$ cat config.mk
export PLATFORM = asap7
export DESIGN_NAME = boot_loader
export DESIGN_NICKNAME = d
export VERILOG_FILES = /design/src/rtl/boot_loader_pkg.sv /design/src/rtl/boot_loader_byte_packer.sv /design/src/rtl/boot_loader.sv
export SDC_FILE = /design/constraint.sdc
export NUM_CORES = 1
export LEC_CHECK = 0
export ABC_AREA = 1
export BUFFER_PORTS_ARGS = -buffer_cell BUFx2_ASAP7_75t_R
export CAP_MARGIN = 5
export CORE_MARGIN = 1
export CORE_UTILIZATION = 45
export CORNER = TC
export CTS_CLUSTER_SIZE = 20
export DETAILED_ROUTE_END_ITERATION = 6
export PLACE_DENSITY = 0.63
export SLEW_MARGIN = 20
export SYNTH_ARGS = -nofsm -noshare
export SYNTH_HDL_FRONTEND = slang
export SYNTH_SLANG_ARGS = --single-unit
$ cat constraint.sdc
# times in ps, capacitances in fF
create_clock -name Clk -period 375 [get_ports Clk]
set_input_delay 18.75 -clock Clk [delete_from_list [all_inputs] [get_ports Clk]]
set_output_delay 18.75 -clock Clk [all_outputs]
set_load 3 [all_outputs]
$ cat src/rtl/boot_loader_pkg.sv
// Shared definitions for the boot loader: loader states, memory sizing and write-address width.
`timescale 1ns/1ps
package boot_loader_pkg;
    localparam int MEM_BYTES = 4096;
    localparam int MAX_WORDS = MEM_BYTES / 4;
    localparam int ADDR_W    = 12;

    typedef enum logic [2:0] {
        ST_LEN_LO,
        ST_LEN_HI,
        ST_DATA,
        ST_CHK,
        ST_DONE,
        ST_ERR
    } state_t;
endpackage

$ cat src/rtl/boot_loader_byte_packer.sv
// Packs accepted bytes little-endian into 32-bit words; word_done pulses the cycle after the 4th byte.
`timescale 1ns/1ps
module byte_packer (
    input  logic        clk,
    input  logic        reset,
    input  logic        load,
    input  logic [7:0]  data,
    output logic        last,
    output logic [31:0] word,
    output logic        word_done
);
    logic [1:0] idx;

    always_ff @(posedge clk) begin
        if (reset) begin
            idx       <= 2'd0;
            word      <= 32'd0;
            word_done <= 1'b0;
        end else begin
            word_done <= load && (idx == 2'd3);
            if (load) begin
                // Shift in from the top so the first byte lands in [7:0] after four loads.
                word <= {data, word[31:8]};
                idx  <= idx + 2'd1;
            end
        end
    end

    assign last = (idx == 2'd3);
endmodule

$ cat src/rtl/boot_loader.sv
// Receives a length-prefixed, XOR-checked image byte stream and writes it word by word into memory,
// then releases the core reset once the checksum matches.
`timescale 1ns/1ps
module boot_loader #(
    parameter int MEM_BYTES = boot_loader_pkg::MEM_BYTES,
    parameter int MAX_WORDS = MEM_BYTES / 4
) (
    input  logic                              Clk,
    input  logic                              Reset,
    input  logic                              In_Valid,
    input  logic [7:0]                        In_Data,
    output logic                              In_Ready,
    output logic                              Mem_We,
    output logic [boot_loader_pkg::ADDR_W-1:0] Mem_Addr,
    output logic [31:0]                       Mem_Wdata,
    output logic                              Core_Reset,
    output logic                              Done,
    output logic                              Error
);
    import boot_loader_pkg::*;

    localparam logic [16:0] MAX_N = 17'(MAX_WORDS);

    state_t            state;
    logic [7:0]        len_lo;
    logic [7:0]        csum;
    logic [15:0]       nwords;
    logic [15:0]       wcnt;
    logic [ADDR_W-1:0] addr_q;
    logic              xfer;
    logic              load;
    logic              last;
    logic [31:0]       word;
    logic              word_done;
    logic [15:0]       len_n;

    assign xfer  = In_Valid && In_Ready;
    assign load  = xfer && (state == ST_DATA);
    assign len_n = {In_Data, len_lo};

    byte_packer u_packer (
        .clk       (Clk),
        .reset     (Reset),
        .load      (load),
        .data      (In_Data),
        .last      (last),
        .word      (word),
        .word_done (word_done)
    );

    always_ff @(posedge Clk) begin
        if (Reset) begin
            state  <= ST_LEN_LO;
            len_lo <= 8'd0;
            csum   <= 8'd0;
            nwords <= 16'd0;
            wcnt   <= 16'd0;
            addr_q <= '0;
        end else if (xfer) begin
            case (state)
                ST_LEN_LO: begin
                    len_lo <= In_Data;
                    csum   <= csum ^ In_Data;
                    state  <= ST_LEN_HI;
                end
                ST_LEN_HI: begin
                    nwords <= len_n;
                    csum   <= csum ^ In_Data;
                    if (len_n == 16'd0)
                        state <= ST_CHK;
                    else if ({1'b0, len_n} > MAX_N)
                        state <= ST_ERR;
                    else
                        state <= ST_DATA;
                end
                ST_DATA: begin
                    csum <= csum ^ In_Data;
                    if (last) begin
                        // Latch the address alongside the word the packer presents next cycle.
                        addr_q <= ADDR_W'({wcnt, 2'b00});
                        wcnt   <= wcnt + 16'd1;
                        if (wcnt == nwords - 16'd1)
                            state <= ST_CHK;
                    end
                end
                ST_CHK: begin
                    state <= (In_Data == csum) ? ST_DONE : ST_ERR;
                end
                default: state <= state;
            endcase
        end
    end

    assign In_Ready   = !Reset && (state == ST_LEN_LO || state == ST_LEN_HI ||
                                   state == ST_DATA   || state == ST_CHK);
    assign Mem_We     = word_done && !Reset;
    assign Mem_Addr   = Reset ? '0 : addr_q;
    assign Mem_Wdata  = Reset ? 32'd0 : word;
    assign Done       = !Reset && (state == ST_DONE);
    assign Error      = !Reset && (state == ST_ERR);
    assign Core_Reset = Reset || (state != ST_DONE);
endmodule

* Word level (Yosys, flattened, before mapping)
Cells that the tools add are included.
** Storage, ports and cells
- Register bits :: 96
- Input port bits :: 11
- Output and inout bits :: 49
** Cells by class
- Mux-type cells :: 8
- $add $sub $neg :: 3
- Magnitude comparators :: 1
- Bitwise operators :: 1
- Reduce and logical (&&, ||, !) cells :: 21
- Eq/ne operators :: 11
** Operator list (count)
- $mux 32 :: 1
- $add 16x1->16 const B :: 1
- $eq 16x16->1 :: 1
- $gt 16x11->1 const B :: 1
- $logic_not 16->1 :: 1
- $sub 16x1->16 const B :: 1
- $mux 12 :: 1
- $mux 3 :: 4
- $pmux 3 s4 :: 1
- $eq 8x8->1 :: 1
- $xor 8x8->8 :: 1
- $logic_and 1x1->1 :: 7
- $eq 3x2->1 const B :: 2
- $eq 3x3->1 const B :: 2
- $reduce_and 2->1 :: 3
- $logic_or 1x1->1 :: 4
- $reduce_and 4->1 :: 1
- $reduce_bool 4->1 :: 1
- $eq 3x1->1 const B :: 1
- $logic_not 3->1 :: 1
- $ne 3x3->1 const B :: 1
- $reduce_and 3->1 :: 1
- $reduce_or 3->1 :: 1
- $add 2x1->2 const B :: 1
- other kinds (5) :: 5

* Depth between registers and ports, before layout
Gate-level depths: netlist (run 1).
- Word-level depth :: 8
- Depth in mapped cells :: 14
- Gate-level depth less buffers :: 13

* Cells and area by module
From an unflattened synthesis (run 1), not the netlist that was laid out.
** Unflattened totals
- Cell total of the unflattened synthesis :: 619
- Area, all modules :: 79.971 um2
** By module, submodules not included
- boot_loader :: area each 57.562 um2, cells each 466, times used 1
- byte_packer :: area each 22.409 um2, cells each 153, times used 1

* Worst setup path after synthesis (run 1)
OpenSTA, ideal clock, no wires.
- Path type :: reg2reg
- From :: register state[2]
- To :: register wcnt[13]
- Library setup time :: 19.1 ps
- Cell stages (with the launch flop) :: 12
- Arrival time :: 292.6 ps
- Path slack :: 63.3 ps
- Data required time :: 355.9 ps
- Cell sequence :: DFFHQNx1 > INVx3 > NOR2x2 > AND3x1 > AND3x1 > BUFx6f > INVx6 > OR3x1 > NOR2x2 > NAND2x1 > OA21x2 > NOR2x2
** Between the ends
- Longest elaborated chain between the ends :: 7
- Elaborated cells on any way between the ends :: 10
- Classes of those cells :: eq/ne: 3; reduce/logical: 7
** Ends and longest elaborated chain
- start, declared :: RTL line boot_loader.sv:24 : state_t state;
- start signal, assigned :: RTL line boot_loader.sv:87 : state <= (In_Data == csum) ? ST_DONE : ST_ERR;
- start signal, assigned :: RTL line boot_loader.sv:89 : default: state <= state;
- $eq 3x1->1 / $logic_not 3->1 (equally long branches) :: RTL line boot_loader.sv:94 : assign In_Ready = !Reset && (state == ST_LEN_LO || state == ST_LEN_HI ||
- $logic_or 1x1->1 (2 in series) :: RTL line boot_loader.sv:94
- $logic_or 1x1->1 (*) :: RTL line boot_loader.sv:95 : state == ST_DATA || state == ST_CHK);
- $logic_and 1x1->1 (*) :: RTL line boot_loader.sv:94
- net In_Ready :: RTL line boot_loader.sv:12 : output logic In_Ready,
- $logic_and 1x1->1 (*) :: RTL line boot_loader.sv:37 : assign xfer = In_Valid && In_Ready;
- $reduce_and 3->1 (no line) (*)
- end signal, assigned :: RTL line boot_loader.sv:81 : wcnt <= wcnt + 16'd1;
- end, declared :: RTL line boot_loader.sv:28 : logic [15:0] wcnt;
Mark *: on every way through the listed nets, which the timed path passes. The rest lies on a longest branch.
A chain may end at the register's enable or synchronous reset.

* Worst setup path after layout (run 1)
- From :: register nwords[1]
- To :: register state[0]
** Between the ends
- Longest elaborated chain between the ends :: 4
** Ends and longest elaborated chain
- start, declared :: RTL line boot_loader.sv:27 : logic [15:0] nwords;
- start signal, assigned :: RTL line boot_loader.sv:67 : nwords <= len_n;
- $sub 16x1->16 :: RTL line boot_loader.sv:82 : if (wcnt == nwords - 16'd1)
- $eq 16x16->1 :: RTL line boot_loader.sv:82
- $ne 2x1->1 (no line)
- $reduce_and 4->1 (no line)
No other way between the ends.

==> results of run 1 <==
==> per-layer routing <==
layer  wire length, um  part of all wire (%)  vias up  global-route usage (%)
M6                   0                     0        0                       0
M1                   -                     -     2101                       -
M2                 614                    45     2681                    18.3
M7                   0                     0        -                       0
M3                 632                    46      186                    14.1
M5                  33                   2.4        0                    1.99
M4                  82                   6.0       44                    2.19
==> worst paths after layout <==
| path | endpoint | slack [ps] | startpoint | depth (start not counted) |
|---|---|---|---|---|
| max | state[0] | 36 | nwords[1] | 11 |
| min | state[2] | 13 | Reset | 5 |
| max reg2reg | state[0] | 36 | nwords[1] | 11 |
| min reg2reg | u_packer.word[0] | 54 | u_packer.word[8] | 1 |
==> Yosys cell counts (all sizes together) <==
library cell / instances / share of area [%]
OA211: 30 / 4.6
OR3: 8 / 0.92
NAND3: 9 / 1.9
OA22: 2 / 0.38
AOI211: 2 / 0.46
NOR3: 2 / 0.42
OAI21: 17 / 2.6
BUF: 35 / 3.5
AND4: 3 / 0.40
OR2: 1 / 0.11
OA21: 42 / 5.6
AO21: 29 / 3.3
AND2: 16 / 1.8
NOR2: 86 / 10
AOI21: 22 / 3.4
AO22: 4 / 0.69
OR5: 2 / 0.31
NAND2: 78 / 9.0
INV: 93 / 5.5
OR4: 3 / 0.40
DFFHQN: 96 / 37
XNOR2: 8 / 1.7
XOR2: 21 / 4.4
TIELO: 1 / 0.057
AND3: 13 / 1.5
AND5: 1 / 0.15
==> power breakdown <==
part	switching (mW)	internal (mW)	total [mW]
sequential	0.00976	0.315	0.325
combinational	0.0587	0.0447	0.103
clock	0.104	0.0941	0.198
==> worst max-delay path: cells and delay by family (launching register included) <==
family                    cells  cell delay [ps]
AOI/OAI and AO/OA             2               32
and+or+nand+nor               7              157
buffers and inverters         1               15
DFF                           1               82
xor gates and xnor gates      1               34
==> cell type report <==
cell class | instances | area share, %
Sequential cell | 96 | 33.0
Clock inverter | 2 | 0.464
Tap cell | 94 | 3.23
Multi-Input combinational cell | 399 | 48.9
Tie cell | 2 | 0.103
Inverter | 93 | 4.93
Clock buffer | 14 | 2.15
Timing Repair Buffer | 82 | 7.19
==> registers in the layout (all words and copies together), names as in the netlist <==
| register | cells |
|---|---|
| u_packer.word | 32 |
| u_packer.idx | 2 |
| addr_q | 10 |
| state | 3 |
| nwords | 16 |
| wcnt | 16 |
| csum | 8 |
| len_lo | 8 |
| u_packer.word_done | 1 |
==> through the flow <==
step	area [um2]	setup slack (ps)	hold WS (ps)	util, %	power [mW]
6_report	84.8	36.2	13.1	51.6	0.626
5_1_grt	84.8	17.7	11.4	51.6	0.642
4_1_cts	84.8	36.6	10.0	51.6	0.629
3_5_place_dp	81.4	41.9	54.7	49.5	0.439
3_3_place_gp	81.4	47.6	54.4	49.5	0.438
2_1_floorplan	76.4	63.3	29.6	-	0.427
==> kinds of logic (layout without fill, tap and decap cells) <==
family | after synthesis | after routing
other | 1 | 2
and+or+nand+nor | 222 | 222
xor gates and xnor gates | 29 | 29
buffers and inverters | 128 | 191
DFF | 96 | 96
AOI/OAI and AO/OA | 148 | 148
==> cell usage in the layout (no fill, tap or decap), drive strengths merged <==
master,count
DFFHQN,96
BUF,96
INV,94
NOR2,86
NAND2,78
OA21,42
OA211,30
AO21,29
AOI21,22
XOR2,21
OAI21,17
AND2,16
AND3,13
NAND3,9
OR3,8
XNOR2,8
AO22,4
AND4,3
OR4,3
OR5,2
AOI211,2
OA22,2
NOR3,2
TIELO,2
OR2,1
AND5,1
CKINVDC,1
==> timing repair <==
| action | CTS | global route |
|---|---|---|
| hold endpoints to repair | 9 | 0 |
| hold buffers | 17 | 0 |
| setup buffers | 0 | 0 |
==> out/qor.yml, run 1 <==
worst_pin_slew_ps: 237
leakagePower_nw: 79.0
hold_path.class: "in -> reg"
nFillCells: 871
slew-limit-headroom_pct: 26.0
grt_pass1_vias: 4669
synth_adder_area_share_pct: 0
ctsRootBufferMaster: "BUFx4"
synthToLayoutAreaGrowth_pct: 11.1
multi_input_area_um2: 41.5
cts_resized: 0
cap_violations: 0
synth_cell_type_count: 32
clkLatencyLatePin_ps: 67
rows: 47
synth_seq_cells: 96
boundaryPins: 60
core_um2: 164
die_x_um: 15.0
netlist_area_um2: 76.4
synth_compound_area_share_pct: 21.0
clock_skew_ps: 4.76
die_area_um2: 226
via_per_inst: 6.41
drive_gt1_share_pct: 33.1
hold_violations: 0
period_share_pct: 90.4
dp.cells: 749
clock_tree.buffer_depth: 2
ant_nets: 0
diodes: 0
numCtsBuffers: 9
drc: 0
crit_chain: "NAND2x1 > NOR2x1 > NAND3x1 > XOR2x2 > NAND2x1 > NOR2x1 > INVx1 > NOR2x1 > AOI21x1 > NAND2x1 > AOI21x1"
place_congestion: 0.570
fin_setup_tns_ps: 0
synth_comb_area_leader: "simple AND/OR/NAND/NOR gates"
crit_type: "reg -> reg"
start_util_pct: 46.4
cts.sinks: 96
startpoint_type: "flip-flop"
cp.required_ps: 424
post-route-min-period_ps: 339
routed_wl_um: 1360
grt_start_max_net_pins: 66
numPortBuffers: 57
tritoncts: "built"
status: "finished, final reports clean"
gr-usage-all-layers_pct: 7.50
synth-xor-area-share_pct: 6.09
yosysWarningCount: 1
dr.pass1.iters: 4
fmaxAchievable_mhz: 2950
yosys.area_share.simple_pct: 27.2
rsz0062_at_grt: "false"
peakVddDrop_mv: 2.80
seq_area_um2: 28.0
cp.arrival_ps: 388
synthCells: 624
worst_setup_path_end_kind: "flip-flop"
p_per_area_nw_per_um2: 7380
nNetsFinal: 694
slowest_stage: "DFFHQNx1"
crit_fanout: 7
dp_hpwl_um: 1010
drv_slew: 0
chipHeight_um: 15.0
wl_per_cell_um: 1.74
vias: 5012
finalNonFillerCells: 782
grt_overflow_total: 0
synth_seq_area_share_pct: 36.7
grt_pass1_wl_um: 2240
slowest_delay_ps: 82
clk_transition_reported_paths_ps: 28
drt-initial-drc-count: 70
cts_max_level: 3
syn_area_per_cell_um2: 0.122
setup_viol: 0
No activity file was read; power rests on OpenSTA's default activity.
==> run 2, diff against run 1 <==
--- a/config.mk
+++ b/config.mk
@@ -8,6 +8,7 @@
 export ABC_AREA = 1
 export BUFFER_PORTS_ARGS = -buffer_cell BUFx2_ASAP7_75t_R
 export CAP_MARGIN = 5
+export CORE_ASPECT_RATIO = 1.4
 export CORE_MARGIN = 1
 export CORE_UTILIZATION = 45
 export CORNER = TC
==> out/qor.yml, run 2 (synthesis gave the netlist of run 1 again) <==
status: "finished, final reports clean"
nNetsFinal: 694
grt_pass1_vias: 4828
place_ws_ps: 42.9
place_congestion: 0.542
ctsRootBufferMaster: "BUFx4"
gr-usage-all-layers_pct: 7.30
cp.required_ps: 427
reg2reg_to: "state[0]"
m4WireLength_um: 76
wl_per_cell_um: 1.64
tritoncts: "built"
slowest_stage: "DFFHQNx1"
setup_viol: 0
r2r-start: "nwords[1]"
numCtsBuffers: 9
clock_skew_ps: 5.46
chipHeight_um: 17.4
worst_pin_slew_ps: 154
period_share_pct: 89.0
boundaryPins: 60
diodes: 0
cts_resized: 0
peakVddDrop_mv: 3.62
vias: 4916
ff2ff_path_depth: 11
core_um2: 166
drt-initial-drc-count: 186
routed_wl_um: 1320
final_common_cell: "DFFHQNx1"
hold_depth: 5
fin_setup_tns_ps: 0
startpoint_type: "flip-flop"
slowest_delay_ps: 82
reg_top3: "u_packer.word: 32 flops, nwords: 16 flops, wcnt: 16 flops"
p_per_area_nw_per_um2: 7410
hold_path.class: "in -> reg"
rows: 56
die_x_um: 13.0
start_util_pct: 46.1
drv_slew: 0
crit_chain: "NAND2x1 > NOR2x1 > NAND2x1 > NOR2x1 > NAND2x1 > AOI211x1 > NAND2x1 > INVx1 > AOI21x1 > NAND2x1 > AOI21x1"
clk_transition_reported_paths_ps: 31
hold_path.startpoint: "Reset"
largest_reg_flops: 32
die_area_um2: 227
min_to: "state[2]"
crit_fanout: 7
final_cell_mix: "96 x DFFHQNx1, 90 x INVx1, 80 x NOR2x1"
grt_start_max_net_pins: 66
synthToLayoutAreaGrowth_pct: 12.4
crit_type: "reg -> reg"
cts.sinks: 96
crit_path_frequent_cell: "NAND2x1"
leakagePower_nw: 79.6
dr.pass1.iters: 4
ff2ff_setup_slack_ps: 41
fin_ws_ps: 41.3
drc: 0
rsz0062_at_grt: "false"
cp_top_family: "simple AND/OR/NAND/NOR gates"
largest-register: "u_packer.word"
clock_tree.buffer_depth: 2
ant_nets: 0
wl_m3_um: 667
grt_pass1_wl_um: 2180
top_layer_used: "M5"
drive_gt1_share_pct: 33.1
worst_setup_path_end_kind: "flip-flop"
fmaxAchievable_mhz: 3000
dp_hpwl_um: 980
slew-limit-headroom_pct: 51.9
wirelength_m2_um: 534
cp.arrival_ps: 386
post-route-min-period_ps: 334
hold_violations: 0
via_per_inst: 6.15
numPortBuffers: 57
cap_violations: 0
path_buf_inv: 1
cts_max_level: 3
clkLatencyLatePin_ps: 69
grt_overflow_total: 0
==> run 2: per-layer routing <==
| layer | vias up | GRT usage, % |
|---|---|---|
| M6 | 0 | 0 |
| M5 | 0 | 1.92 |
| M2 | 2627 | 16.1 |
| M4 | 35 | 2.11 |
| M1 | 2101 | - |
| M7 | - | 0 |
| M3 | 153 | 15.3 |
==> run 2: worst max-delay path by stage <==
stage | slack, ps | to | start | cells past startpoint
2_1_floorplan | 63 | wcnt[13] | state[2] | 11
3_3_place_gp | 47 | state[1] | nwords[1] | 10
5_1_grt | 25 | state[0] | nwords[1] | 11
6_report | 41 | state[0] | nwords[1] | 11
3_5_place_dp | 43 | state[1] | nwords[1] | 10
4_1_cts | 40 | state[0] | nwords[1] | 11
==> run 2: worst reg2reg max path: cells and delay by family, from the launching register on <==
| kind | cells | stage delay [ps] |
|---|---|---|
| buffers and inverters | 1 | 14 |
| AOI/OAI and AO/OA | 3 | 56 |
| and+or+nand+nor | 7 | 168 |
| DFF | 1 | 82 |
==> run 2: repair_timing <==
item	CTS	global route
hold buffers	17	0
setup buffers	0	0
hold endpoints to repair	9	0
==> run 2: power by group <==
part           switching, mW  internal, mW
clock network          0.114        0.0938
logic                 0.0587        0.0449
registers            0.00968         0.315
total                  0.183         0.453
==> run 2: stage by stage <==
step / instance area [um2] / instances / utilization [%] / power [mW] / hold WS (ps)
after detailed placement: 82.0 / 767 / 49.5 / 0.439 / 54.8
after CTS: 85.8 / 800 / 51.8 / 0.640 / 10.8
after global routing: 85.8 / 800 / 51.8 / 0.652 / 9.46
after floorplan: 76.4 / 625 / - / 0.427 / 29.6
final: 85.8 / 800 / 51.8 / 0.636 / 12.1
after global placement: 82.0 / 767 / 49.5 / 0.438 / 54.4
==> run 2: final cells by class <==
class | instances | area, um2
Clock inverter | 4 | 0.875
Sequential cell | 96 | 28.0
Fill cell | 926 | 80.0
Tie cell | 2 | 0.0875
Clock buffer | 12 | 1.68
Timing Repair Buffer | 82 | 6.21
Inverter | 93 | 4.18
Multi-Input combinational cell | 399 | 41.5
Tap cell | 112 | 3.27
==> run 3, diff against run 2 <==
--- a/config.mk
+++ b/config.mk
@@ -10,11 +10,11 @@
 export CAP_MARGIN = 5
 export CORE_ASPECT_RATIO = 1.4
 export CORE_MARGIN = 1
-export CORE_UTILIZATION = 45
+export CORE_UTILIZATION = 40
 export CORNER = TC
 export CTS_CLUSTER_SIZE = 20
 export DETAILED_ROUTE_END_ITERATION = 6
-export PLACE_DENSITY = 0.63
+export PLACE_DENSITY = 0.58
 export SLEW_MARGIN = 20
 export SYNTH_ARGS = -nofsm -noshare
 export SYNTH_HDL_FRONTEND = slang
==> out/qor.yml, run 3 (synthesis gave the netlist of run 1 again) <==
clk_transition_reported_paths_ps: 30
reg_top3: "u_packer.word: 32 flops, nwords: 16 flops, wcnt: 16 flops"
multi_input_area_um2: 41.5
clkLatencyLatePin_ps: 68
startpoint_type: "flip-flop"
final_common_cell: "DFFHQNx1"
drc: 0
clock_tree.buffer_depth: 2
grt_overflow_total: 0
dr.pass1.iters: 4
rsz0062_at_grt: "false"
diodes: 0
seq_area_um2: 28.0
ant_nets: 0
largest-register: "u_packer.word"
leakagePower_nw: 80.3
ctsRootBufferMaster: "BUFx4"
worst_pin_slew_ps: 250
numPortBuffers: 57
drv_slew: 0
fmaxAchievable_mhz: 2970
timing.hold.ws_ps: 9.39
status: "finished, final reports clean"
post-route-min-period_ps: 336
cts_max_level: 3
crit_type: "reg -> reg"
gr-usage-all-layers_pct: 6.75
cts.sinks: 96
startpoint: "nwords[1]"
grt_start_max_net_pins: 66
numCtsBuffers: 9
boundaryPins: 60
core_um2: 188
routed_wl_um: 1330
hold_path.class: "in -> reg"
start_util_pct: 40.6
final_cell_mix: "96 x DFFHQNx1, 90 x INVx1, 80 x NOR2x1"
drt-initial-drc-count: 98
slew-limit-headroom_pct: 22.0
hold_violations: 0
worst_setup_path_end_kind: "flip-flop"
dp_hpwl_um: 999
ff2ff_path_depth: 11
setup_viol: 0
cts_setup_buffers: 0
cap_violations: 0
nFillCells: 994
chipHeight_um: 18.3
via_per_inst: 6.10
ff2ff_setup_slack_ps: 39
grt_pass1_vias: 4760
peakVddDrop_mv: 2.40
r2r-start: "nwords[1]"
nNetsFinal: 694
die_area_um2: 251
tritoncts: "built"
clock_skew_ps: 6.01
grt_pass1_wl_um: 2190
synthToLayoutAreaGrowth_pct: 12.7
p_per_area_nw_per_um2: 7850
vias: 4927
cp.required_ps: 426
largest_reg_flops: 32
wl_per_cell_um: 1.65
die_x_um: 13.7
cts_resized: 0
place_congestion: 0.546
fin_setup_tns_ps: 0
cp.arrival_ps: 387
cp-endpoint: "state[0]"
rows: 60
drive_gt1_share_pct: 33.1
reg2reg_to: "state[0]"
period_share_pct: 89.6
crit_fanout: 7
==> run 3: how the worst min path moves through the flow <==
stage	slack (ps)	cells after the start	end	from
final	9	5	state[2]	Reset
after global routing	7	5	state[2]	Reset
after CTS	7	5	state[2]	Reset
after detailed placement	55	2	u_packer.word[31]	In_Data[7]
after global placement	55	2	u_packer.word[31]	In_Data[7]
after floorplan	30	1	u_packer.word[24]	In_Data[0]
==> run 3: final cells by class <==
class | instances | area share [%]
Clock buffer | 14 | 2.91
Clock inverter | 2 | 0.254
Inverter | 93 | 4.86
Multi-Input combinational cell | 399 | 48.2
Sequential cell | 96 | 32.5
Tap cell | 120 | 4.07
Tie cell | 2 | 0.102
Timing Repair Buffer | 82 | 7.08
==> run 3: critical path: stages, from the launching register on <==
cell	delay, ps
DFFHQNx1	80
NAND2x1	31
NOR2x1	29
NAND2x1	26
NOR2x1	23
NAND2x1	20
AOI211x1	25
NAND2x1	26
INVx1	15
AOI21x1	19
NAND2x1	13
AOI21x1	12
==> run 3: repair_timing <==
action / in CTS / in global routing
hold endpoints to repair: 9 / 0
hold buffers: 17 / 0
endpoints found under the setup margin: 0 / 0
==> run 3: routing by layer <==
layer	up-vias	wire [um]	track usage, %
M2	2631	548	15.0
M3	148	686	14.1
M1	2101	-	-
M7	-	0	0
M6	0	0	0
M4	47	65	1.79
M5	0	32	1.94
==> run 3: power by group <==
group / internal, mW / switching (mW) / total (mW)
clock network: 0.140 / 0.107 / 0.247
logic: 0.0447 / 0.0588 / 0.104
registers: 0.315 / 0.00968 / 0.325
==> run 3: metrics by stage <==
| stage | utilization (%) | cell area (um2) | setup slack, ps | power (mW) | cells |
|---|---|---|---|---|---|
| final | 45.8 | 86.1 | 38.8 | 0.676 | 808 |
| after detailed placement | 43.7 | 82.1 | 42.6 | 0.439 | 775 |
| after CTS | 45.8 | 86.1 | 38.3 | 0.680 | 808 |
| after floorplan | - | 76.4 | 63.3 | 0.427 | 625 |
| after global routing | 45.8 | 86.1 | 24.0 | 0.693 | 808 |
| after global placement | 43.7 | 82.1 | 45.5 | 0.438 | 775 |
